$ cat config.mk
export PLATFORM = asap7
export DESIGN_NAME = sp_bram_fifo_ctrl
export DESIGN_NICKNAME = d
export VERILOG_FILES = /design/src/rtl/sp_bram_fifo_ctrl_pkg.sv /design/src/rtl/sp_bram_fifo_ctrl_wrap_ptr.sv /design/src/rtl/sp_bram_fifo_ctrl.sv
export SDC_FILE = /design/constraint.sdc
export NUM_CORES = 1
export LEC_CHECK = 0
export BUFFER_PORTS_ARGS = -buffer_cell BUFx4_ASAP7_75t_R
export CAP_MARGIN = 10
export CORE_MARGIN = 1
export CORE_UTILIZATION = 35
export CORNER = TC
export CTS_BUF_LIST = BUFx2_ASAP7_75t_R
export DETAILED_ROUTE_END_ITERATION = 8
export GPL_TIMING_DRIVEN = 0
export PLACE_DENSITY = 0.66
export REMOVE_ABC_BUFFERS = 1
export SYNTH_ARGS = -nofsm -noshare
export SYNTH_HDL_FRONTEND = slang
export SYNTH_HIERARCHICAL = 1
export SYNTH_MINIMUM_KEEP_SIZE = 0
export SYNTH_SLANG_ARGS = --single-unit
$ cat constraint.sdc
# times in ps, capacitances in fF
create_clock -name clk -period 1020 [get_ports clk]
set_clock_uncertainty 5 [all_clocks]
set_input_delay 153 -clock clk [delete_from_list [all_inputs] [get_ports clk]]
set_output_delay 153 -clock clk [all_outputs]
set_load 1 [all_outputs]
$ cat src/rtl/sp_bram_fifo_ctrl_pkg.sv
// -----------------------------------------------------------------------------
// sp_bram_fifo_ctrl_pkg
// Shared definitions for the single-port BRAM FIFO controller:
//   - default BRAM geometry (depth and word width),
//   - output-register state encoding,
//   - clog2 constant function for pointer sizing.
// -----------------------------------------------------------------------------
package sp_bram_fifo_ctrl_pkg;

  localparam int BRAM_DEPTH      = 64;
  localparam int BRAM_DATA_WIDTH = 32;

  // Output register either holds a word for the consumer or it does not.
  typedef enum logic {
    OREG_EMPTY = 1'b0,
    OREG_VALID = 1'b1
  } oreg_state_t;

  // Ceiling log2, usable in parameter defaults.
  function automatic int clog2(input int value);
    int result;
    int v;
    result = 0;
    for (v = value - 1; v > 0; v = v >> 1) begin
      result++;
    end
    return result;
  endfunction

endpackage

$ cat src/rtl/sp_bram_fifo_ctrl_wrap_ptr.sv
// -----------------------------------------------------------------------------
// sp_bram_fifo_ctrl_wrap_ptr
// Modulo-DEPTH pointer: advances by one on inc and wraps from DEPTH-1 to 0,
// so DEPTH need not be a power of two.
// Ports:
//   clk    in   rising-edge clock
//   n_clr  in   synchronous active-low reset (ptr -> 0)
//   inc    in   advance the pointer this cycle
//   ptr    out  current pointer value
// -----------------------------------------------------------------------------
module sp_bram_fifo_ctrl_wrap_ptr #(
  parameter int DEPTH     = 64,
  parameter int PTR_WIDTH = 6
) (
  input  logic                 clk,
  input  logic                 n_clr,
  input  logic                 inc,
  output logic [PTR_WIDTH-1:0] ptr
);

  localparam logic [PTR_WIDTH-1:0] LAST = PTR_WIDTH'(DEPTH - 1);

  // NOTE: sequential state uses non-blocking assignments so every flop
  // samples pre-edge values, independent of block evaluation order.
  always_ff @(posedge clk) begin
    if (!n_clr) begin
      ptr <= '0;
    end else if (inc) begin
      ptr <= (ptr == LAST) ? '0 : ptr + PTR_WIDTH'(1);
    end
  end

endmodule

$ cat src/rtl/sp_bram_fifo_ctrl.sv
// -----------------------------------------------------------------------------
// sp_bram_fifo_ctrl
// Show-ahead FIFO controller in front of a single-port BRAM with combinational
// read data. One RAM access per cycle: an output-register refill (read) has
// priority over a push (write). The output register adds one word of storage,
// so total capacity is DEPTH+1.
//
// Optional feature: define SP_BRAM_FIFO_BYPASS_EN to let a push into an empty
// FIFO load pop_data directly (1-cycle push-to-pop_valid latency, no RAM
// access). Undefined: every word goes through the RAM (2-cycle latency).
//
// Ports:
//   clk, n_clr           clock, synchronous active-low reset
//   push_valid/ready/data upstream handshake
//   pop_valid/ready/data  downstream handshake, pop_data registered
//   ram_addr, ram_write_en, ram_read_en, ram_data_in, ram_data_out  BRAM port
//   ram_level            words held in the RAM (0..DEPTH)
//   full                 ram_level == DEPTH
// -----------------------------------------------------------------------------
module sp_bram_fifo_ctrl
  import sp_bram_fifo_ctrl_pkg::*;
#(
  parameter int ADDRESS_WIDTH = 32,
  parameter int DATA_WIDTH    = BRAM_DATA_WIDTH,
  parameter int DEPTH         = BRAM_DEPTH,
  parameter int PTR_WIDTH     = clog2(DEPTH)
) (
  input  logic                     clk,
  input  logic                     n_clr,
  input  logic                     push_valid,
  output logic                     push_ready,
  input  logic [DATA_WIDTH-1:0]    push_data,
  output logic                     pop_valid,
  input  logic                     pop_ready,
  output logic [DATA_WIDTH-1:0]    pop_data,
  output logic [ADDRESS_WIDTH-1:0] ram_addr,
  output logic                     ram_write_en,
  output logic                     ram_read_en,
  output logic [DATA_WIDTH-1:0]    ram_data_in,
  input  logic [DATA_WIDTH-1:0]    ram_data_out,
  output logic [PTR_WIDTH:0]       ram_level,
  output logic                     full
);

  localparam int LVL_W = PTR_WIDTH + 1;

  oreg_state_t          state_q, state_d;
  logic [PTR_WIDTH-1:0] wr_ptr, rd_ptr;
  logic                 take;
  logic                 ram_empty;
  logic                 read_sel;
  logic                 bypass;
  logic                 write_sel;
  logic                 load;

  assign pop_valid = (state_q == OREG_VALID);
  assign ram_empty = (ram_level == '0);
  assign full      = (ram_level == LVL_W'(DEPTH));

  // Output register will be free at the end of this cycle.
  assign take     = ~pop_valid | pop_ready;
  // Refill whenever the register frees up and the RAM has data; this does not
  // look at push_valid, so a concurrent push stalls for one cycle.
  assign read_sel = n_clr & take & ~ram_empty;

`ifdef SP_BRAM_FIFO_BYPASS_EN
  assign bypass = n_clr & take & ram_empty & push_valid;
`else
  assign bypass = 1'b0;
`endif

  assign push_ready = n_clr & ~read_sel & ~full;
  assign write_sel  = push_valid & push_ready & ~bypass;
  assign load       = read_sel | bypass;

  assign ram_read_en  = read_sel;
  assign ram_write_en = write_sel;
  assign ram_data_in  = push_data;

  // NOTE: every signal driven in always_comb gets a default first, so no
  // path through the block leaves it unassigned and no latch is inferred.
  always_comb begin
    ram_addr = '0;
    if (read_sel) begin
      ram_addr = ADDRESS_WIDTH'(rd_ptr);
    end else if (write_sel) begin
      ram_addr = ADDRESS_WIDTH'(wr_ptr);
    end
  end

  sp_bram_fifo_ctrl_wrap_ptr #(
    .DEPTH     (DEPTH),
    .PTR_WIDTH (PTR_WIDTH)
  ) u_wr_ptr (
    .clk   (clk),
    .n_clr (n_clr),
    .inc   (write_sel),
    .ptr   (wr_ptr)
  );

  sp_bram_fifo_ctrl_wrap_ptr #(
    .DEPTH     (DEPTH),
    .PTR_WIDTH (PTR_WIDTH)
  ) u_rd_ptr (
    .clk   (clk),
    .n_clr (n_clr),
    .inc   (read_sel),
    .ptr   (rd_ptr)
  );

  // Output-register state machine.
  always_ff @(posedge clk) begin
    if (!n_clr) begin
      state_q <= OREG_EMPTY;
    end else begin
      state_q <= state_d;
    end
  end

  always_comb begin
    state_d = state_q;
    unique case (state_q)
      OREG_EMPTY: if (load)               state_d = OREG_VALID;
      OREG_VALID: if (pop_ready && !load) state_d = OREG_EMPTY;
      default:                            state_d = OREG_EMPTY;
    endcase
  end

  // NOTE: pop_data is a single visible register, so it is cleared on reset;
  // the RAM array itself is never reset, its contents are simply abandoned.
  always_ff @(posedge clk) begin
    if (!n_clr) begin
      pop_data  <= '0;
      ram_level <= '0;
    end else begin
      if (read_sel) begin
        pop_data <= ram_data_out;
      end else if (bypass) begin
        pop_data <= push_data;
      end
      // Read and write are mutually exclusive by construction.
      if (write_sel) begin
        ram_level <= ram_level + LVL_W'(1);
      end else if (read_sel) begin
        ram_level <= ram_level - LVL_W'(1);
      end
    end
  end

endmodule

==> out/results.tsv, run 1 <==
metric	value	unit
status	finished clean	
yosys.area_share.adder	0.512	%
cts.sinks	52	
worst_path_max_delay_cell	INVx2	
portBuffers	85	
p_switching	0.0971	mW
min_period_over_period	67.5	%
maxCapViolCount	0	
ys_ff_latch	52	
gp_congestion	0.522	
synth-main-ff-cell	DFFHQNx1	
final_nets	457	
slew_viol_final	0	
cts_setup_buffers	0	
cp-end-kind	output port	
ctsResizeCount	0	
leakage	42.4	nW
fmax	1.45	GHz
cts_buffers	5	
num_rows	39	
yosys.area.top_type_share	38.1	%
vias_per_cell	6.06	
synth-xor-area-share	2.01	%
num_antenna_cells	0	
clk_pin_slew	44	ps
holdBufCountCts	0	
wl	861	um
period_minus_slack	689	ps
cts_tree	built	
yosys.cell_count.top_type	BUFx2	
cts-htree-levels	2	
comb_power_share	50.1	%
dr.pass1.iters	4	
cts_buffer_depth	2	
synth_comb_area_leader	simple AND/OR/NAND/NOR gates	
hold_path.startpoint	u_rd_ptr/ptr[5]	
drc_errors	0	
crit_top_cell	BUFx4	
grt-ovfl-total	0	
holdCritPathClass	flip-flop to flip-flop	
crit_fanout	59	
layout-drive-gt1-share	35.0	%
p_per_area	5990	mW/mm^2
dr_total_vias	2828	
place_inst	459	
grt_usage	6.41	%
syn_avg_cell_area	0.115	sq um
place_hpwl	625	um
finish.utilization	41.8	%
stdcell_count	467	
yosysTopAreaCell	DFFHQNx1	
crit_type	input pin to output port	
startpoint	n_clr	
grt_max_degree	60	
core-area	112	sq um
antenna_left	0	
synthCells	345	
intPower	0.183	mW
setup_tns	0	ps
cp.required	862	ps
drt_first_iter_violations	61	
synth_area	39.8	sq um
ir_drop	0.00207	V
die_h	12.7	um
syn2layout_area_growth	17.5	%
yosysWarningCount	34	
relSlewSlack	42.4	%
synth_seq_area_share	38.1	%
grt_pass1_wl	1330	um
hold_viol_final	0	
fp.dieW	12.7	um
wire_per_inst	1.84	um
start_util	35.6	%
ys_types	37	
cpPeakStageDelay	111	ps
worstSkewPairLatency	61	ps
tightest_slew	184	ps
root_buffer	BUFx2	
cp_cell_sequence	BUFx4, OAI21x1, AO21x2, INVx2, AO22x1, BUFx4	
synth_compound_area_share	16.4	%
r2r_start	ram_level[4]	
yosys-top-cells-count	BUFx2, DFFHQNx1, INVx1	
p_sw_share	34.6	%
io_pins	176	
grt_pass1_vias	2735	
yosys.area_share.simple	21.6	%
crit_arrival	531	ps
die-area	160	sq um
power_frac_clock	9.2	%
setup_viol	0	
synth_area_leaders	DFFHQNx1, BUFx2, AO21x1, AND3x1, INVx1	
p_seq_share	40.6	%
nFillCells	605	
rsz0062_at_grt	false	
synth-async-reset-ratio	0	%
worstSetupStartpointType	input pin	
## routing by layer
metal / share of wire (%) / up-vias / routed length, um / track usage [%]
M7: 0 / - / 0 / 0
M6: 3.5 / 0 / 30 / 2.28
M5: 8.8 / 24 / 76 / 3.07
M4: 13 / 118 / 110 / 4.49
M3: 37 / 189 / 321 / 9.85
M2: 38 / 1384 / 324 / 13.5
M1: - / 1113 / - / -
## kinds of logic after synthesis
group	count (synthesis)
buffers and inverters	133
other	1
adders and majority gates	1
and+or+nand+nor	89
DFF	52
AOI/OAI and AO/OA	64
xor gates and xnor gates	5
## per-stage QoR
| stage | hold WS (ps) | power, mW | setup slack (ps) | instance area (sq um) |
|---|---|---|---|---|
| finish | 60.6 | 0.280 | 331 | 46.8 |
| global route | 63.4 | 0.293 | 307 | 46.8 |
| CTS | 60.0 | 0.284 | 322 | 46.8 |
| detailed placement | 61.2 | 0.260 | 322 | 46.2 |
| global placement | 61.0 | 0.259 | 322 | 46.2 |
| floorplan | 58.2 | 0.206 | 498 | 35.3 |
## power by group through the flow
stage	Combinational (mW)	Clock (mW)	Sequential (mW)
final	0.141	0.0258	0.114
after global routing	0.149	0.0288	0.115
after CTS	0.143	0.0272	0.114
after detailed placement	0.142	0	0.117
after global placement	0.142	0	0.117
after floorplan	0.0897	0	0.116
## sequential cells by signal (all words and copies together) (netlist names)
register / cells
pop_data: 32
pop_valid: 1
ram_level: 7
u_rd_ptr/ptr: 6
u_wr_ptr/ptr: 6
## final timing paths
path	endpoint	slack (ps)	depth (start not counted)
worst max-delay path	ram_addr[1]	331	6
worst min-delay path	u_rd_ptr/ptr[5]	61	2
worst max register to register	ram_level[4]	525	8
worst min register to register	u_rd_ptr/ptr[5]	61	2
## cell type report
type                            count  area, sq um  share of cell area, %
Inverter                           59         2.83                   6.05
Sequential cell                    52         15.2                   32.4
Tap cell                           78         2.27                   4.86
Clock buffer                        6        0.437                  0.935
Tie cell                           26         1.14                   2.43
Clock inverter                      2        0.131                  0.280
Multi-Input combinational cell    159         16.1                   34.5
Timing Repair Buffer               85         8.68                   18.5
## critical path, delay by kind of cell
family                 cells  cell delay (ps)
AO/OA/AOI/OAI              3              164
buffers and inverters      3              196
## layout by cell type, fill, tap and decap left out, drive strengths merged, types with 3 or more instances in the layout
cell    count
AND2        9
AND3       42
AND4        5
AND5        4
AO21       43
AO22        6
BUF        91
DFFHQN     52
INV        61
NAND2      13
NOR2        5
OA21        4
OAI21       4
OR3         3
OR4         4
TIELO      26
XNOR2       5
No activity file was read; power rests on OpenSTA's default activity.
==> inputs of run 2 (changes only) <==
--- a/config.mk
+++ b/config.mk
@@ -13,7 +13,7 @@
 export CTS_BUF_LIST = BUFx2_ASAP7_75t_R
 export DETAILED_ROUTE_END_ITERATION = 8
 export GPL_TIMING_DRIVEN = 0
-export PLACE_DENSITY = 0.66
+export PLACE_DENSITY = 0.68
 export REMOVE_ABC_BUFFERS = 1
 export SYNTH_ARGS = -nofsm -noshare
 export SYNTH_HDL_FRONTEND = slang
==> constraint.sdc (replaced) <==
# times in ps, capacitances in fF
create_clock -name clk -period 570 [get_ports clk]
set_clock_uncertainty 5 [all_clocks]
set_input_delay 85.5 -clock clk [delete_from_list [all_inputs] [get_ports clk]]
set_output_delay 85.5 -clock clk [all_outputs]
set_load 1 [all_outputs]
==> out/results.tsv, run 2 (synthesized netlist as in run 1, its figures left out) <==
metric	value	unit	change
status	finished clean		unchanged
grt_usage	6.27	%	was 6.41%
r2r_slack	72	ps	was 525 ps
mostFrequentLayoutCells	BUFx4, DFFHQNx1, INVx1, AO21x1, AND3x1		unchanged
crit_cells	5		was 6
wl_m3	325	um	was 321 um
crit_arrival	443	ps	was 531 ps
drc_errors	0		unchanged
p_switching	0.175	mW	was 0.0971 mW
cts_tree	built		unchanged
start_util	35.6	%	unchanged
wl	860	um	was 861 um
antenna_left	0		unchanged
mostFrequentLayoutCell	BUFx4		unchanged
leakage	42.4	nW	about the same
vias_per_cell	6.04		was 6.06
final_cell_area	46.7	sq um	was 46.8 sq um
r2r_start	ram_level[4]		unchanged
cp_cell_sequence	AND4x2, AO21x2, INVx3, AO22x1, BUFx4		was BUFx4, OAI21x1, AO21x2, INVx2, AO22x1, BUFx4
wire_per_inst	1.85	um	was 1.84 um
cpPeakStageDelay	89	ps	was 111 ps
clk_pin_slew	50	ps	was 44 ps
slew_viol_final	0		unchanged
m2_length	316	um	was 324 um
holdBufCountCts	0		unchanged
layout-drive-gt1-share	34.8	%	was 35.0%
syn2layout_area_growth	17.3	%	was 17.5%
cp-endpoint	ram_addr[2]		was ram_addr[1]
cp.required	480	ps	was 862 ps
num_antenna_cells	0		unchanged
ir_drop	0.00419	V	was 0.00207 V
maxCapViolCount	0		unchanged
holdCritPathClass	input pin to flip-flop		was flip-flop to flip-flop
p_sw_share	34.9	%	was 34.6%
min_path_cells	2		unchanged
cts-htree-levels	2		unchanged
r2r_end	ram_level[4]		unchanged
worstSkewPairLatency	60	ps	was 61 ps
min_period_over_period	93.5	%	
grt_pass1_vias	2659		was 2735
p_seq_share	40.7	%	was 40.6%
path_delay_family	compound AO/OA/AOI/OAI gates		was buffers and inverters
nFillCells	578		was 605
path_buf_inv	2		was 3
fp.dieW	12.7	um	unchanged
hold_viol_final	0		unchanged
regMostFlops	pop_data		unchanged
comb_power_share	50.4	%	was 50.1%
largest_register_ffs	32		unchanged
crit_fanout	49		was 59
startpoint	ram_level[4]		was n_clr
worstSetupStartpointType	flip-flop		was input pin
power_frac_clock	8.9	%	was 9.2%
crit_type	flip-flop to output port		was input pin to output port
wl_m4	106	um	was 110 um
dr_total_vias	2815		was 2828
period_minus_slack	533	ps	
setup_tns	0	ps	unchanged
cts_buffers	5		unchanged
gp_congestion	0.516		was 0.522
placed_area	46.2	sq um	unchanged
grt_max_degree	60		unchanged
cts_setup_buffers	0		unchanged
place_hpwl	636	um	was 625 um
grt-ovfl-total	0		unchanged
relSlewSlack	52.4	%	was 42.4%
tightest_slew	152	ps	was 184 ps
drt_first_iter_violations	53		was 61
root_buffer	BUFx2		unchanged
intPower	0.326	mW	was 0.183 mW
dr.pass1.iters	2		was 4
cp-end-kind	output port		unchanged
portBuffers	85		unchanged
worst_path_max_delay_cell	DFFHQNx1		was INVx2
core-area	112	sq um	unchanged
die-area	160	sq um	unchanged
r2r_cells	8		unchanged
grt_pass1_wl	1320	um	was 1330 um
setup_viol	0		unchanged
cts.sinks	52		unchanged
final_nets	457		unchanged
p_per_area	10700	mW/mm^2	was 5990 mW/mm^2
die_h	12.7	um	unchanged
num_rows	39		unchanged
fmax	1.88	GHz	
io_pins	176		unchanged
rsz0062_at_grt	false		unchanged
cts_buffer_depth	2		unchanged
top_regs	pop_data x32, ram_level x7		unchanged
-- run 2: metal layers --
metal	GRT usage, %	vias up	share of wire (%)
M5	2.66	42	8.0
M2	13.1	1361	37
M6	3.05	8	4.7
M1	-	1112	-
M3	9.90	190	38
M7	0	-	0.12
M4	3.95	102	12
-- run 2: final cells by class --
type                    count  area, sq um  area share (%)
clock buffers               5        0.365           0.780
multi-input cells         159         16.1            34.5
inverters                  59         2.84            6.08
clock inverters             2        0.146           0.312
well taps                  78         2.27            4.87
repair buffers             85         8.68            18.6
tie cells                  26         1.14            2.43
flip-flops and latches     52         15.2            32.4
-- run 2: worst min-delay path by stage --
stage / start / to / slack [ps]
after floorplan: u_rd_ptr/ptr[5] / u_rd_ptr/ptr[5] / 58
after global placement: u_rd_ptr/ptr[5] / u_rd_ptr/ptr[5] / 61
after CTS: ram_data_out[31] / pop_data[31] / 38
after detailed placement: u_wr_ptr/ptr[5] / u_wr_ptr/ptr[5] / 62
final: ram_data_out[31] / pop_data[31] / 41
after global routing: ram_data_out[4] / pop_data[4] / 33
-- run 2: repair_timing --
item	CTS	global route
gates resized for setup	0	1
endpoints found under the hold margin	0	0
endpoints found under the setup margin	0	7
-- run 2: power by group through the flow --
stage / Combinational, mW / Clock (mW) / Sequential, mW
detailed placement: 0.254 / 0 / 0.210
CTS: 0.255 / 0.0465 / 0.204
finish: 0.253 / 0.0447 / 0.204
floorplan: 0.161 / 0 / 0.207
global route: 0.267 / 0.0495 / 0.207
global placement: 0.253 / 0 / 0.210
-- run 2: per-stage QoR --
step	utilization, %	power (mW)	hold WS (ps)	setup slack [ps]	cells
after floorplan	-	0.368	58.2	118	296
after global placement	41.3	0.463	60.9	10.4	459
after detailed placement	41.3	0.464	62.0	10.3	459
after CTS	41.7	0.506	38.1	5.58	466
after global routing	41.7	0.523	33.2	10.5	466
final	41.7	0.501	40.5	36.8	466
